<file path="config.mk">
export PLATFORM = ihp-sg13g2
export DESIGN_NAME = xsum_accum
export DESIGN_NICKNAME = d
export VERILOG_FILES = /design/src/rtl/xsum_pkg.sv /design/src/rtl/xsum_frame_ctr.sv /design/src/rtl/xsum_accum.sv
export SDC_FILE = /design/constraint.sdc
export NUM_CORES = 1
export LEC_CHECK = 0
export BUFFER_PORTS_ARGS = -buffer_cell sg13g2_buf_2
export CAP_MARGIN = 20
export CORE_UTILIZATION = 50
export CTS_BUF_LIST = sg13g2_buf_16
export DETAILED_ROUTE_END_ITERATION = 10
export GPL_TIMING_DRIVEN = 0
export PLACE_DENSITY_LB_ADDON = 0.25
export SLEW_MARGIN = 20
export SYNTH_ARGS = -nofsm -noshare
export SYNTH_HDL_FRONTEND = slang
export SYNTH_SLANG_ARGS = --single-unit
</file>
<file path="constraint.sdc">
create_clock -name CLK -period 1.95 [get_ports CLK]
set_clock_uncertainty 0.1 [all_clocks]
set_input_delay 0.2925 -clock CLK [delete_from_list [all_inputs] [get_ports CLK]]
set_output_delay 0.2925 -clock CLK [all_outputs]
set_load 0.05 [all_outputs]
</file>
<file path="src/rtl/xsum_pkg.sv">
// Shared types, default sizes and the adder helper for the xsum frame accumulator.
// Latency: n/a (declarations only).
// Backpressure: n/a (declarations only).
package xsum_pkg;

  localparam int XSUM_NIN   = 8;
  localparam int XSUM_NACC  = 16;
  localparam int XSUM_FRAME = 4;

  // Widest accumulator the helper below can serve; NACC must not exceed it.
  localparam int XSUM_W_MAX = 32;

  typedef enum logic [0:0] {
    ACCUM = 1'b0,
    HOLD  = 1'b1
  } xsum_state_t;

  // Unsigned add with one carry bit. Callers zero-extend into the fixed width
  // and truncate the result back to NACC+1 bits, which never loses the carry
  // because acc < 2^NACC and din < 2^NIN <= 2^NACC.
  function automatic logic [XSUM_W_MAX:0] xsum_add(
    input logic [XSUM_W_MAX-1:0] acc,
    input logic [XSUM_W_MAX-1:0] din
  );
    return {1'b0, acc} + {1'b0, din};
  endfunction

endpackage

</file>
<file path="src/rtl/xsum_frame_ctr.sv">
// Sample-in-frame counter: counts accepted samples, flags the last one of a frame.
// Latency: last_o is decoded from the registered count, valid in the same cycle.
// Backpressure: none; advances only on tick_i, clr_i has priority and returns to 0.
module xsum_frame_ctr import xsum_pkg::*; #(
  parameter int FRAME = XSUM_FRAME
) (
  input  logic clk_i,
  input  logic rst_i,
  input  logic tick_i,
  input  logic clr_i,
  output logic last_o
);

  localparam int CW = (FRAME > 1) ? $clog2(FRAME) : 1;

  logic [CW-1:0] cnt_q;
  logic [CW-1:0] cnt_d;

  // Next count: clear at end of frame, otherwise step on each accepted sample.
  always_comb begin
    cnt_d = cnt_q;
    if (clr_i) begin
      cnt_d = '0;
    end else if (tick_i) begin
      cnt_d = cnt_q + CW'(1);
    end
  end

  // Count register.
  always_ff @(posedge clk_i or posedge rst_i) begin
    if (rst_i) begin
      cnt_q <= '0;
    end else begin
      cnt_q <= cnt_d;
    end
  end

  assign last_o = (cnt_q == CW'(FRAME - 1));

endmodule

</file>
<file path="src/rtl/xsum_accum.sv">
// Frame accumulator: sums FRAME unsigned samples, presents total + overflow flag (XSUM_SAT_EN selects clamping instead of wrap).
// Latency: OUT_VALID rises on the edge accepting the last sample; FRAME samples per FRAME+1 cycles at best.
// Backpressure: result held in HOLD while OUT_READY is low; IN_READY is 0 throughout HOLD and during reset.
module xsum_accum import xsum_pkg::*; #(
  parameter int NIN   = XSUM_NIN,
  parameter int NACC  = XSUM_NACC,
  parameter int FRAME = XSUM_FRAME
) (
  input  logic            CLK,
  input  logic            RST,
  input  logic [NIN-1:0]  IN_DATA,
  input  logic            IN_VALID,
  output logic            IN_READY,
  output logic [NACC-1:0] OUT_DATA,
  output logic            OUT_OVF,
  output logic            OUT_VALID,
  input  logic            OUT_READY
);

  localparam int SUM_W = NACC + 1;

  xsum_state_t     state_q, state_d;
  logic [NACC-1:0] acc_q, acc_d;
  logic            ovf_q, ovf_d;
  logic [NACC-1:0] out_data_q, out_data_d;
  logic            out_ovf_q, out_ovf_d;
  logic            out_valid_q, out_valid_d;

  logic            in_ready;
  logic            accept;
  logic            last;
  logic            frame_done;
  logic [NACC:0]   sum;
  logic [NACC-1:0] acc_nx;
  logic            ovf_nx;

  // Ready depends only on registered state (plus reset), never on OUT_READY.
  assign in_ready   = (state_q == ACCUM) && !RST;
  assign accept     = IN_VALID && in_ready;
  assign frame_done = accept && last;

  assign sum    = SUM_W'(xsum_add(XSUM_W_MAX'(acc_q), XSUM_W_MAX'(IN_DATA)));
  assign ovf_nx = ovf_q | sum[NACC];

`ifdef XSUM_SAT_EN
  // Clamp at all-ones; a clamped accumulator stays clamped for the rest of the frame.
  assign acc_nx = sum[NACC] ? {NACC{1'b1}} : sum[NACC-1:0];
`else
  assign acc_nx = sum[NACC-1:0];
`endif

  xsum_frame_ctr #(
    .FRAME (FRAME)
  ) u_ctr (
    .clk_i  (CLK),
    .rst_i  (RST),
    .tick_i (accept),
    .clr_i  (frame_done),
    .last_o (last)
  );

  // Next-state: accumulate in ACCUM, publish on the last sample, wait in HOLD for the consumer.
  always_comb begin
    state_d     = state_q;
    acc_d       = acc_q;
    ovf_d       = ovf_q;
    out_data_d  = out_data_q;
    out_ovf_d   = out_ovf_q;
    out_valid_d = out_valid_q;
    case (state_q)
      ACCUM: begin
        if (accept) begin
          if (last) begin
            out_data_d  = acc_nx;
            out_ovf_d   = ovf_nx;
            out_valid_d = 1'b1;
            acc_d       = '0;
            ovf_d       = 1'b0;
            state_d     = HOLD;
          end else begin
            acc_d = acc_nx;
            ovf_d = ovf_nx;
          end
        end
      end
      HOLD: begin
        if (OUT_READY) begin
          out_valid_d = 1'b0;
          state_d     = ACCUM;
        end
      end
      default: state_d = ACCUM;
    endcase
  end

  // State and datapath registers; reset drops any partial frame or pending result.
  always_ff @(posedge CLK or posedge RST) begin
    if (RST) begin
      state_q     <= ACCUM;
      acc_q       <= '0;
      ovf_q       <= 1'b0;
      out_data_q  <= '0;
      out_ovf_q   <= 1'b0;
      out_valid_q <= 1'b0;
    end else begin
      state_q     <= state_d;
      acc_q       <= acc_d;
      ovf_q       <= ovf_d;
      out_data_q  <= out_data_d;
      out_ovf_q   <= out_ovf_d;
      out_valid_q <= out_valid_d;
    end
  end

  assign IN_READY  = in_ready;
  assign OUT_DATA  = out_data_q;
  assign OUT_OVF   = out_ovf_q;
  assign OUT_VALID = out_valid_q;

endmodule

</file>
# Word level (Yosys, flattened, before mapping)
# Cells that the tools add are included.
word_totals:
  in_bits: 12
  register_bits: 38
  word_cells: 35
  output_inout_bits: 19
op_classes:
  eq_ne: 4
  n_addsub: 2
  n_mux: 12
  reduce_logical: 8
  n_bitwise: 2
ops:
  columns: ["cell", "count"]
  rows:
  - ["$add A16 B8 Y17", 1]
  - ["$mux W16", 1]
  - ["$mux W1", 7]
  - ["$ne A2 B2 Y1 const B", 3]
  - ["$reduce_and A3 Y1", 2]
  - ["$mux W2", 2]
  - ["$pmux W1 S2", 2]
  - ["$logic_and A1 B1 Y1", 3]
  - ["$add A2 B1 Y2 const B", 1]
  - ["$eq A2 B2 Y1 const B", 1]
  - ["$reduce_and A2 Y1", 1]
  - ["$reduce_bool A2 Y1", 1]
  - ["$logic_not A1 Y1", 1]
  - ["$not A1 Y1", 1]
  - ["$or A1 B1 Y1", 1]

# Logic depth before layout (Yosys ltp)
# Gate-level depths: netlist (run 1).
logic_depth:
  depth_word: 5
  mapped_depth: 10

# By module
# From an unflattened synthesis (run 1), not the netlist that was laid out.
unflattened:
  cells_unflattened: 246
  area_unflattened_um2: 3891.8
modules_own_cells:
  columns: ["mod", "seq_area_each_um2", "cells_each", "area_each_um2", "n_inst"]
  rows:
  - ["xsum_accum", 1763.6, 236, 3712.1, 1]
  - ["xsum_frame_ctr", 98.0, 10, 179.6, 1]

# Least setup slack after synthesis (run 1)
# No wires, ideal clock.
synth_path:
  kind: "input -> register"
  startpoint: "input port RST"
  endpoint: "register acc_q[15]"
  required_ns: 1.731
  path_buffers: 2
  setup_slack_ns: 0.233
  arrival_time_ns: 1.498
  stages: 7
  cell_sequence: "nor2_1 -> and2_1 -> buf_1 -> nand2_1 -> buf_1 -> or4_2 -> nand3_1"
synth_between:
  elab_chain_len: 4
synth_rtl:
  columns: ["element", "line", "text"]
  rows:
  - ["start: declaration", "xsum_accum.sv:10", "input logic RST,"]
  - ["$logic_not A1 Y1 (no line)", null, null]
  - ["$logic_and A1 B1 Y1", "xsum_accum.sv:38", "assign in_ready = (state_q == ACCUM) && !RST;"]
  - ["$logic_and A1 B1 Y1", "xsum_accum.sv:39", "assign accept = IN_VALID && in_ready;"]
  - ["$reduce_and A2 Y1 (no line)", null, null]
  - ["end signal: assignment", "xsum_accum.sv:100", "acc_q <= '0;"]
  - ["end signal: assignment", "xsum_accum.sv:107", "acc_q <= acc_d;"]
  - ["end: declaration", "xsum_accum.sv:23", "logic [NACC-1:0] acc_q, acc_d;"]
# Every way passes these cells.
# A chain may end at the register's enable or synchronous reset.

# Worst setup path after layout (run 1)
layout_path:
  startpoint: "register acc_q[4]"
  endpoint: "register out_ovf_q, in the netlist OUT_OVF"
layout_between:
  elab_chain_len: 2
layout_rtl:
  columns: ["element", "line", "text"]
  rows:
  - ["$add A16 B8 Y17", "xsum_pkg.sv:25", "return {1'b0, acc} + {1'b0, din};"]
  - ["$or A1 B1 Y1", "xsum_accum.sv:43", "assign ovf_nx = ovf_q | sum[NACC];"]
  - ["end signal: assignment", "xsum_accum.sv:110", "out_ovf_q <= out_ovf_d;"]
  - ["end: declaration", "xsum_accum.sv:26", "logic out_ovf_q, out_ovf_d;"]
# Every way passes these cells.

==> results of run 1 <==
report_power, final:
group	internal, W	total (W)	switching [W]
registers	0.00143	0.00157	0.000138
logic	0.000482	0.00120	0.000714
clock network	0.000672	0.000932	0.000260
timing repair:
action / in CTS / in global routing
setup endpoints to repair: 1 / 13
pin swaps: 1 / 2
setup buffers: 0 / 3
resized for setup: 0 / 4
cells in the mapped netlist (all sizes together):
master | n | share of area
nor2b | 1 | 0.0022
xor2 | 6 | 0.021
dfrbpq | 38 | 0.45
nand3 | 20 | 0.044
buf | 16 | 0.047
xnor2 | 11 | 0.038
or2 | 8 | 0.019
inv | 10 | 0.013
a221oi | 3 | 0.010
nand3b | 1 | 0.0030
a21oi | 11 | 0.024
and3 | 4 | 0.012
and2 | 11 | 0.024
or3 | 3 | 0.010
a21o | 12 | 0.037
nor4 | 2 | 0.010
mux2 | 1 | 0.0044
or4 | 9 | 0.034
o21ai | 32 | 0.070
nor3 | 7 | 0.015
nor2 | 8 | 0.014
nand2b | 4 | 0.0087
a22oi | 5 | 0.013
nand2 | 31 | 0.054
nand4 | 10 | 0.026
worst max-delay path, stage by stage (launching register included):
cell	delay, ps
dfrbpq_1	190
buf_8	80
buf_2	110
or2_2	120
nand4_1	120
a22oi_1	150
or3_2	150
nand4_1	120
buf_4	120
buf_8	80
buf_2	110
or2_2	160
o21ai_1	90
flip-flops by register name, indices dropped and copies added (netlist names):
| signal | cells |
|---|---|
| OUT_DATA | 16 |
| OUT_OVF | 1 |
| OUT_VALID | 1 |
| acc_q | 16 |
| ovf_q | 1 |
| state_q | 1 |
| u_ctr.cnt_q | 2 |
layer usage:
layer | GRT usage | vias up | routed length [um]
Metal5 | 0 | - | 0
Metal4 | 0.00210 | 0 | 201
Metal3 | 0.121 | 50 | 3900
Metal2 | 0.177 | 942 | 4060
Metal1 | - | 1090 | -
through the flow:
step	util	instance area, um2	hold WS [ps]	setup WS [ps]
2_1_floorplan	-	4170	163	233
3_3_place_gp	0.563	4440	172	102
3_5_place_dp	0.581	4580	176	-14.4
4_1_cts	0.634	5000	175	7.57
5_1_grt	0.638	5030	183	7.81
6_report	0.638	5030	180	120
area by class of cell:
class,count,area [um2],share of cell area
Clock inverter,2,10.9,0.00216
Timing Repair Buffer,53,446,0.0887
Clock buffer,9,408,0.0811
Inverter,10,54.4,0.0108
Buffer,16,196,0.0389
Sequential cell,38,1860,0.370
Multi-Input combinational cell,200,2050,0.408
worst max-delay path by stage:
| stage | startpoint | end | slack [ps] |
|---|---|---|---|
| detailed placement | IN_DATA[2] | OUT_DATA[14] | -10 |
| CTS | acc_q[4] | OUT_OVF | 8 |
| finish | acc_q[4] | OUT_OVF | 120 |
| global placement | RST | acc_q[15] | 100 |
| global route | acc_q[4] | OUT_OVF | 8 |
| floorplan | RST | acc_q[15] | 230 |
cells by family (layout without fill, tap and decap cells):
group	Yosys count	in the layout	share of synthesized area
and+or+nand+nor	119	119	0.276
xor gates and xnor gates	17	17	0.0592
buffers and inverters	26	90	0.0601
AOI/OAI and AO/OA	63	63	0.154
muxes	1	1	0.00436
DFF	38	38	0.447
==> metrics.cfg, run 1 <==
[route]
drt_iter0_markers = 117
routed_wl_um = 8160
vias = 2082
drt-vias-per-instance = 6.35
firstDrtPassIters = 4
antenna_violating_nets_post_route = 0
wire_per_inst_um = 24.9
drc_errors = 0

[outcome]
status = completed

[run]
cap_violations = 0

[cts]
hold_buffers = 0
cts.sinks = 38
cts_root_buf = buf_16
cts.clk_slew.worst_paths_ps = 20
clk_latency_ps = 160
clockBufferDepth = 2
cts_buffers = 9
htree_levels = 3
cts_tree = done

[floorplanning]
die_width_um = 126
fp.dieH_um = 126
start_util = 0.528
ios = 31
dieArea_um2 = 15900
num_tap_cells = 0
core_area_um2 = 7890
rows = 23

[timing]
slew-limit-headroom = 0.867
drv_fanout = 0
max_freq_mhz = 546
drv_slew = 0
worst_slew_pin_slew_ps = 334
tns_ps = 0
finalSetupViolCount = 0
finalCritPeriodShare = 0.938
hold_violations = 0
rsz0062_at_grt = false
period_minus_slack_ps = 1830

[setup_path]
rrSetupSlack_ps = 120
r2r_start = acc_q[4]
end_kind = register
start_kind = register
critPathKind = reg2reg
cp_max_fo = 8
r2r-end = OUT_OVF
required_ps = 1880
cp.arrival_ps = 1760
ff2ff_path_depth = 12

[final_layout]
final_cell_mix = 38 x dfrbpq_1, 34 x buf_2, 32 x o21ai_1
final_common_cell = dfrbpq_1
area_growth_pct = 20.8
n_antenna_cell = 0
fin_cells = 328
drive_above_1_share = 0.186
fill_cells = 411
nNetsFinal = 340

[global_routing]
first_global_vias = 2128
grt_max_degree = 9
overflow = 0
antenna_found_initial = 0
grt_pass1_wl_um = 12900
grt_util_all_layers = 0.0732

[hold_path]
min_to = OUT_DATA[10]
whs_path_depth = 2
min_from = OUT_DATA[10]
hp-class = reg2reg

[synth]
synth-seq-area-share = 0.447
synth_cells = 264
avgSynthCellArea_um2 = 15.8
yosys_warnings = 1
synth_area_um2 = 4170
netlist-cell-type-count = 30
syn_nets = 276
ys_ff_latch = 38

[power_and_ir_drop]
power-per-cell-area_nw_per_um2 = 734
power.total_w = 0.00369
vdd_drop_max_mv = 4.79
leakage_nw = 212

[placed_design]
gp_congestion = 0.467
hpwl_um = 5970
numPortBuffers = 30
dp.cells = 314

No activity file was read; power rests on OpenSTA's default activity.
==> run 2: changes to the inputs <==
ABC_AREA = 1   (was unset)
==> run 2 against run 1 <==
  * Flip-flop and latch count unchanged
  * Setup slack better by 92 ps
  * Sequential share of layout area up 7.7 points
  * Synthesized cell count down 20%
  * Sequential power barely moved
  * Total power is 6.8% lower
  * Global-route usage is 1.3 points lower
  * Count of clock-buffer cells in the layout unchanged
  * Cell area shrank 17%
  * Hold slack barely moved
  * Critical endpoint is now OUT_DATA[14]
  * Highest routed layer unchanged
==> metrics.cfg, run 2 <==
[outcome]
status = completed

[final_layout]
final_cell_mix = 51 x nand2_1, 38 x dfrbpq_1, 32 x inv_1
area_growth_pct = 23.4
multi_input_area_um2 = 1320  ; -36%
final_common_cell = nand2_1
final_util = 0.643  ; +0.00523
fill_cells = 325  ; -21%
n_antenna_cell = 0  ; unchanged
drive_above_1_share = 0.186  ; -0.000370
seq_area_um2 = 1860  ; unchanged
nNetsFinal = 276  ; -19%
final_area_um2 = 4170  ; -17%
fin_cells = 264  ; -20%

[synth]
ys.flop_type = dfrbpq_1
ys_top_cells_by_area = dfrbpq_1 55%, nand2_1 11%, o21ai_1 5.1%, inv_1 4.8%, mux2_1 4.3%
avgSynthCellArea_um2 = 16.1  ; +1.9%
synth_top_area_cell = dfrbpq_1
synth_commonest_cells = 51 x nand2_1, 38 x dfrbpq_1, 30 x inv_1
yosys_warnings = 1  ; unchanged
ys_ff_latch = 38  ; unchanged
syn_nets = 222  ; -20%
yosysMostFrequentCell = nand2_1
synth_cells = 210  ; -20%
synth-seq-area-share = 0.551  ; +0.104
netlist-cell-type-count = 17  ; -43%
synth_top_area_share = 0.551  ; +0.104
synth_area_um2 = 3380  ; -19%

[setup_path]
cp.arrival_ps = 1680  ; -80 ps
cp_max_fo = 4  ; -4
rrSetupSlack_ps = 210  ; +90 ps
required_ps = 1890  ; about the same
end_kind = register
start_kind = register
critPathKind = reg2reg

[floorplanning]
dieArea_um2 = 13700  ; -14%
start_util = 0.521  ; -0.00689
core_area_um2 = 6480  ; -18%
rows = 21  ; -8.7%
die_width_um = 117  ; -7.2%
ios = 31  ; unchanged
num_tap_cells = 0  ; unchanged
fp.dieH_um = 117  ; -7.2%

[cts]
cts_buffers = 9  ; unchanged
htree_levels = 3  ; unchanged
cts.clk_slew.worst_paths_ps = 20  ; about the same
cts_root_buf = buf_16
clockBufferDepth = 2  ; unchanged
cts.sinks = 38  ; unchanged
cts_tree = done
clk_latency_ps = 160  ; about the same

[placed_design]
place_ws_ps = -21.1  ; -6.74 ps
numPortBuffers = 30  ; unchanged
gp_congestion = 0.485  ; +3.9%
dp.cells = 251  ; -20%
place_area_um2 = 3730  ; -19%
hpwl_um = 4230  ; -29%

[timing]
worst_slew_pin_slew_ps = 247  ; -86.4 ps
finalSetupViolCount = 0  ; unchanged
drv_fanout = 0  ; unchanged
hold_violations = 0  ; unchanged
tns_ps = 0  ; unchanged
rsz0062_at_grt = false
drv_slew = 0  ; unchanged
finalCritPeriodShare = 0.891  ; -0.0472
slew-limit-headroom = 0.901  ; +0.0345
max_freq_mhz = 575  ; +5.3%
timing.final.ws_setup_ps = 212  ; +92.1 ps
period_minus_slack_ps = 1740  ; -92.1 ps

[global_routing]
antenna_found_initial = 0  ; unchanged
grt_pass1_wl_um = 8920  ; -31%
overflow = 0  ; unchanged
grt_max_degree = 9  ; unchanged
grt_util_all_layers = 0.0604  ; -0.0129
first_global_vias = 1482  ; -30%

[power_and_ir_drop]
power-per-cell-area_nw_per_um2 = 826  ; +13%
leakage_nw = 174  ; -18%
vdd_drop_max_mv = 7.72  ; +61%

[route]
vias = 1426  ; -32%
firstDrtPassIters = 4  ; unchanged
drt_iter0_markers = 27  ; -77%
antenna_violating_nets_post_route = 0  ; unchanged
drt-vias-per-instance = 5.40  ; -15%
drc_errors = 0  ; unchanged
routed_wl_um = 5590  ; -31%
wire_per_inst_um = 21.2  ; -15%

[run]
cap_violations = 0  ; unchanged

[hold_path]
hp-class = in2reg

## run 2: timing repair
item                       CTS  global route
resized for setup            0             1
setup buffers                0             2
hold buffers                 0             0
setup endpoints to repair    0             5
## run 2: through the flow
step	power (W)	hold slack (ps)
2_1_floorplan	0.00227	162
3_3_place_gp	0.00250	173
3_5_place_dp	0.00252	178
4_1_cts	0.00346	175
5_1_grt	0.00359	178
6_report	0.00344	180
## run 2: critical path: stages (launching register included)
cell,delay (ps)
dfrbpq_1,200
nand2_2,70
o21ai_1,140
nand2_1,90
nand2_2,60
nand3_1,90
nand2_2,60
nand2_2,60
nand2_2,40
nand2_2,70
nand2_2,50
nand3_1,130
nor2b_2,140
buf_1,120
nand2_1,50
nand2_1,50
nand3_1,70
nand2_1,50
## run 2: final timing paths
kind | to | cells past startpoint | from
setup / recovery | OUT_DATA[14] | 17 | acc_q[0]
hold / removal | state_q | 2 | OUT_READY
setup reg to reg | OUT_DATA[14] | 17 | acc_q[0]
hold reg to reg | u_ctr.cnt_q[1] | 2 | u_ctr.cnt_q[1]
max in group asynchronous | OUT_DATA[13] | 4 | RST
min in group asynchronous | acc_q[5] | 3 | RST
## run 2: layout make-up
class,instances,share of cell area
clock buffers,9,0.0980
flip-flops and latches,38,0.447
repair buffers,43,0.0880
clock inverters,2,0.00261
plain buffers,4,0.00871
multi-input cells,138,0.317
inverters,30,0.0392
## run 2: logic make-up after synthesis
family	after synthesis	share of synthesized area
AOI/OAI and AO/OA	29	0.0784
buffers and inverters	34	0.0591
and+or+nand+nor	85	0.199
DFF	38	0.551
xor gates and xnor gates	16	0.0688
muxes	8	0.0430
## run 2: per-layer routing
metal   vias up  global-route usage  wire length, um
Metal1      798                   -                -
Metal2      620               0.142             2900
Metal3        8               0.104             2630
Metal4        0                   0               57
Metal5        -                   0                0
## run 2: where the power goes
part           internal, W  total (W)  switching (W)
clock network     0.000672   0.000929       0.000257
logic             0.000334   0.000936       0.000602
registers          0.00147    0.00158       0.000109
total              0.00247    0.00344       0.000968
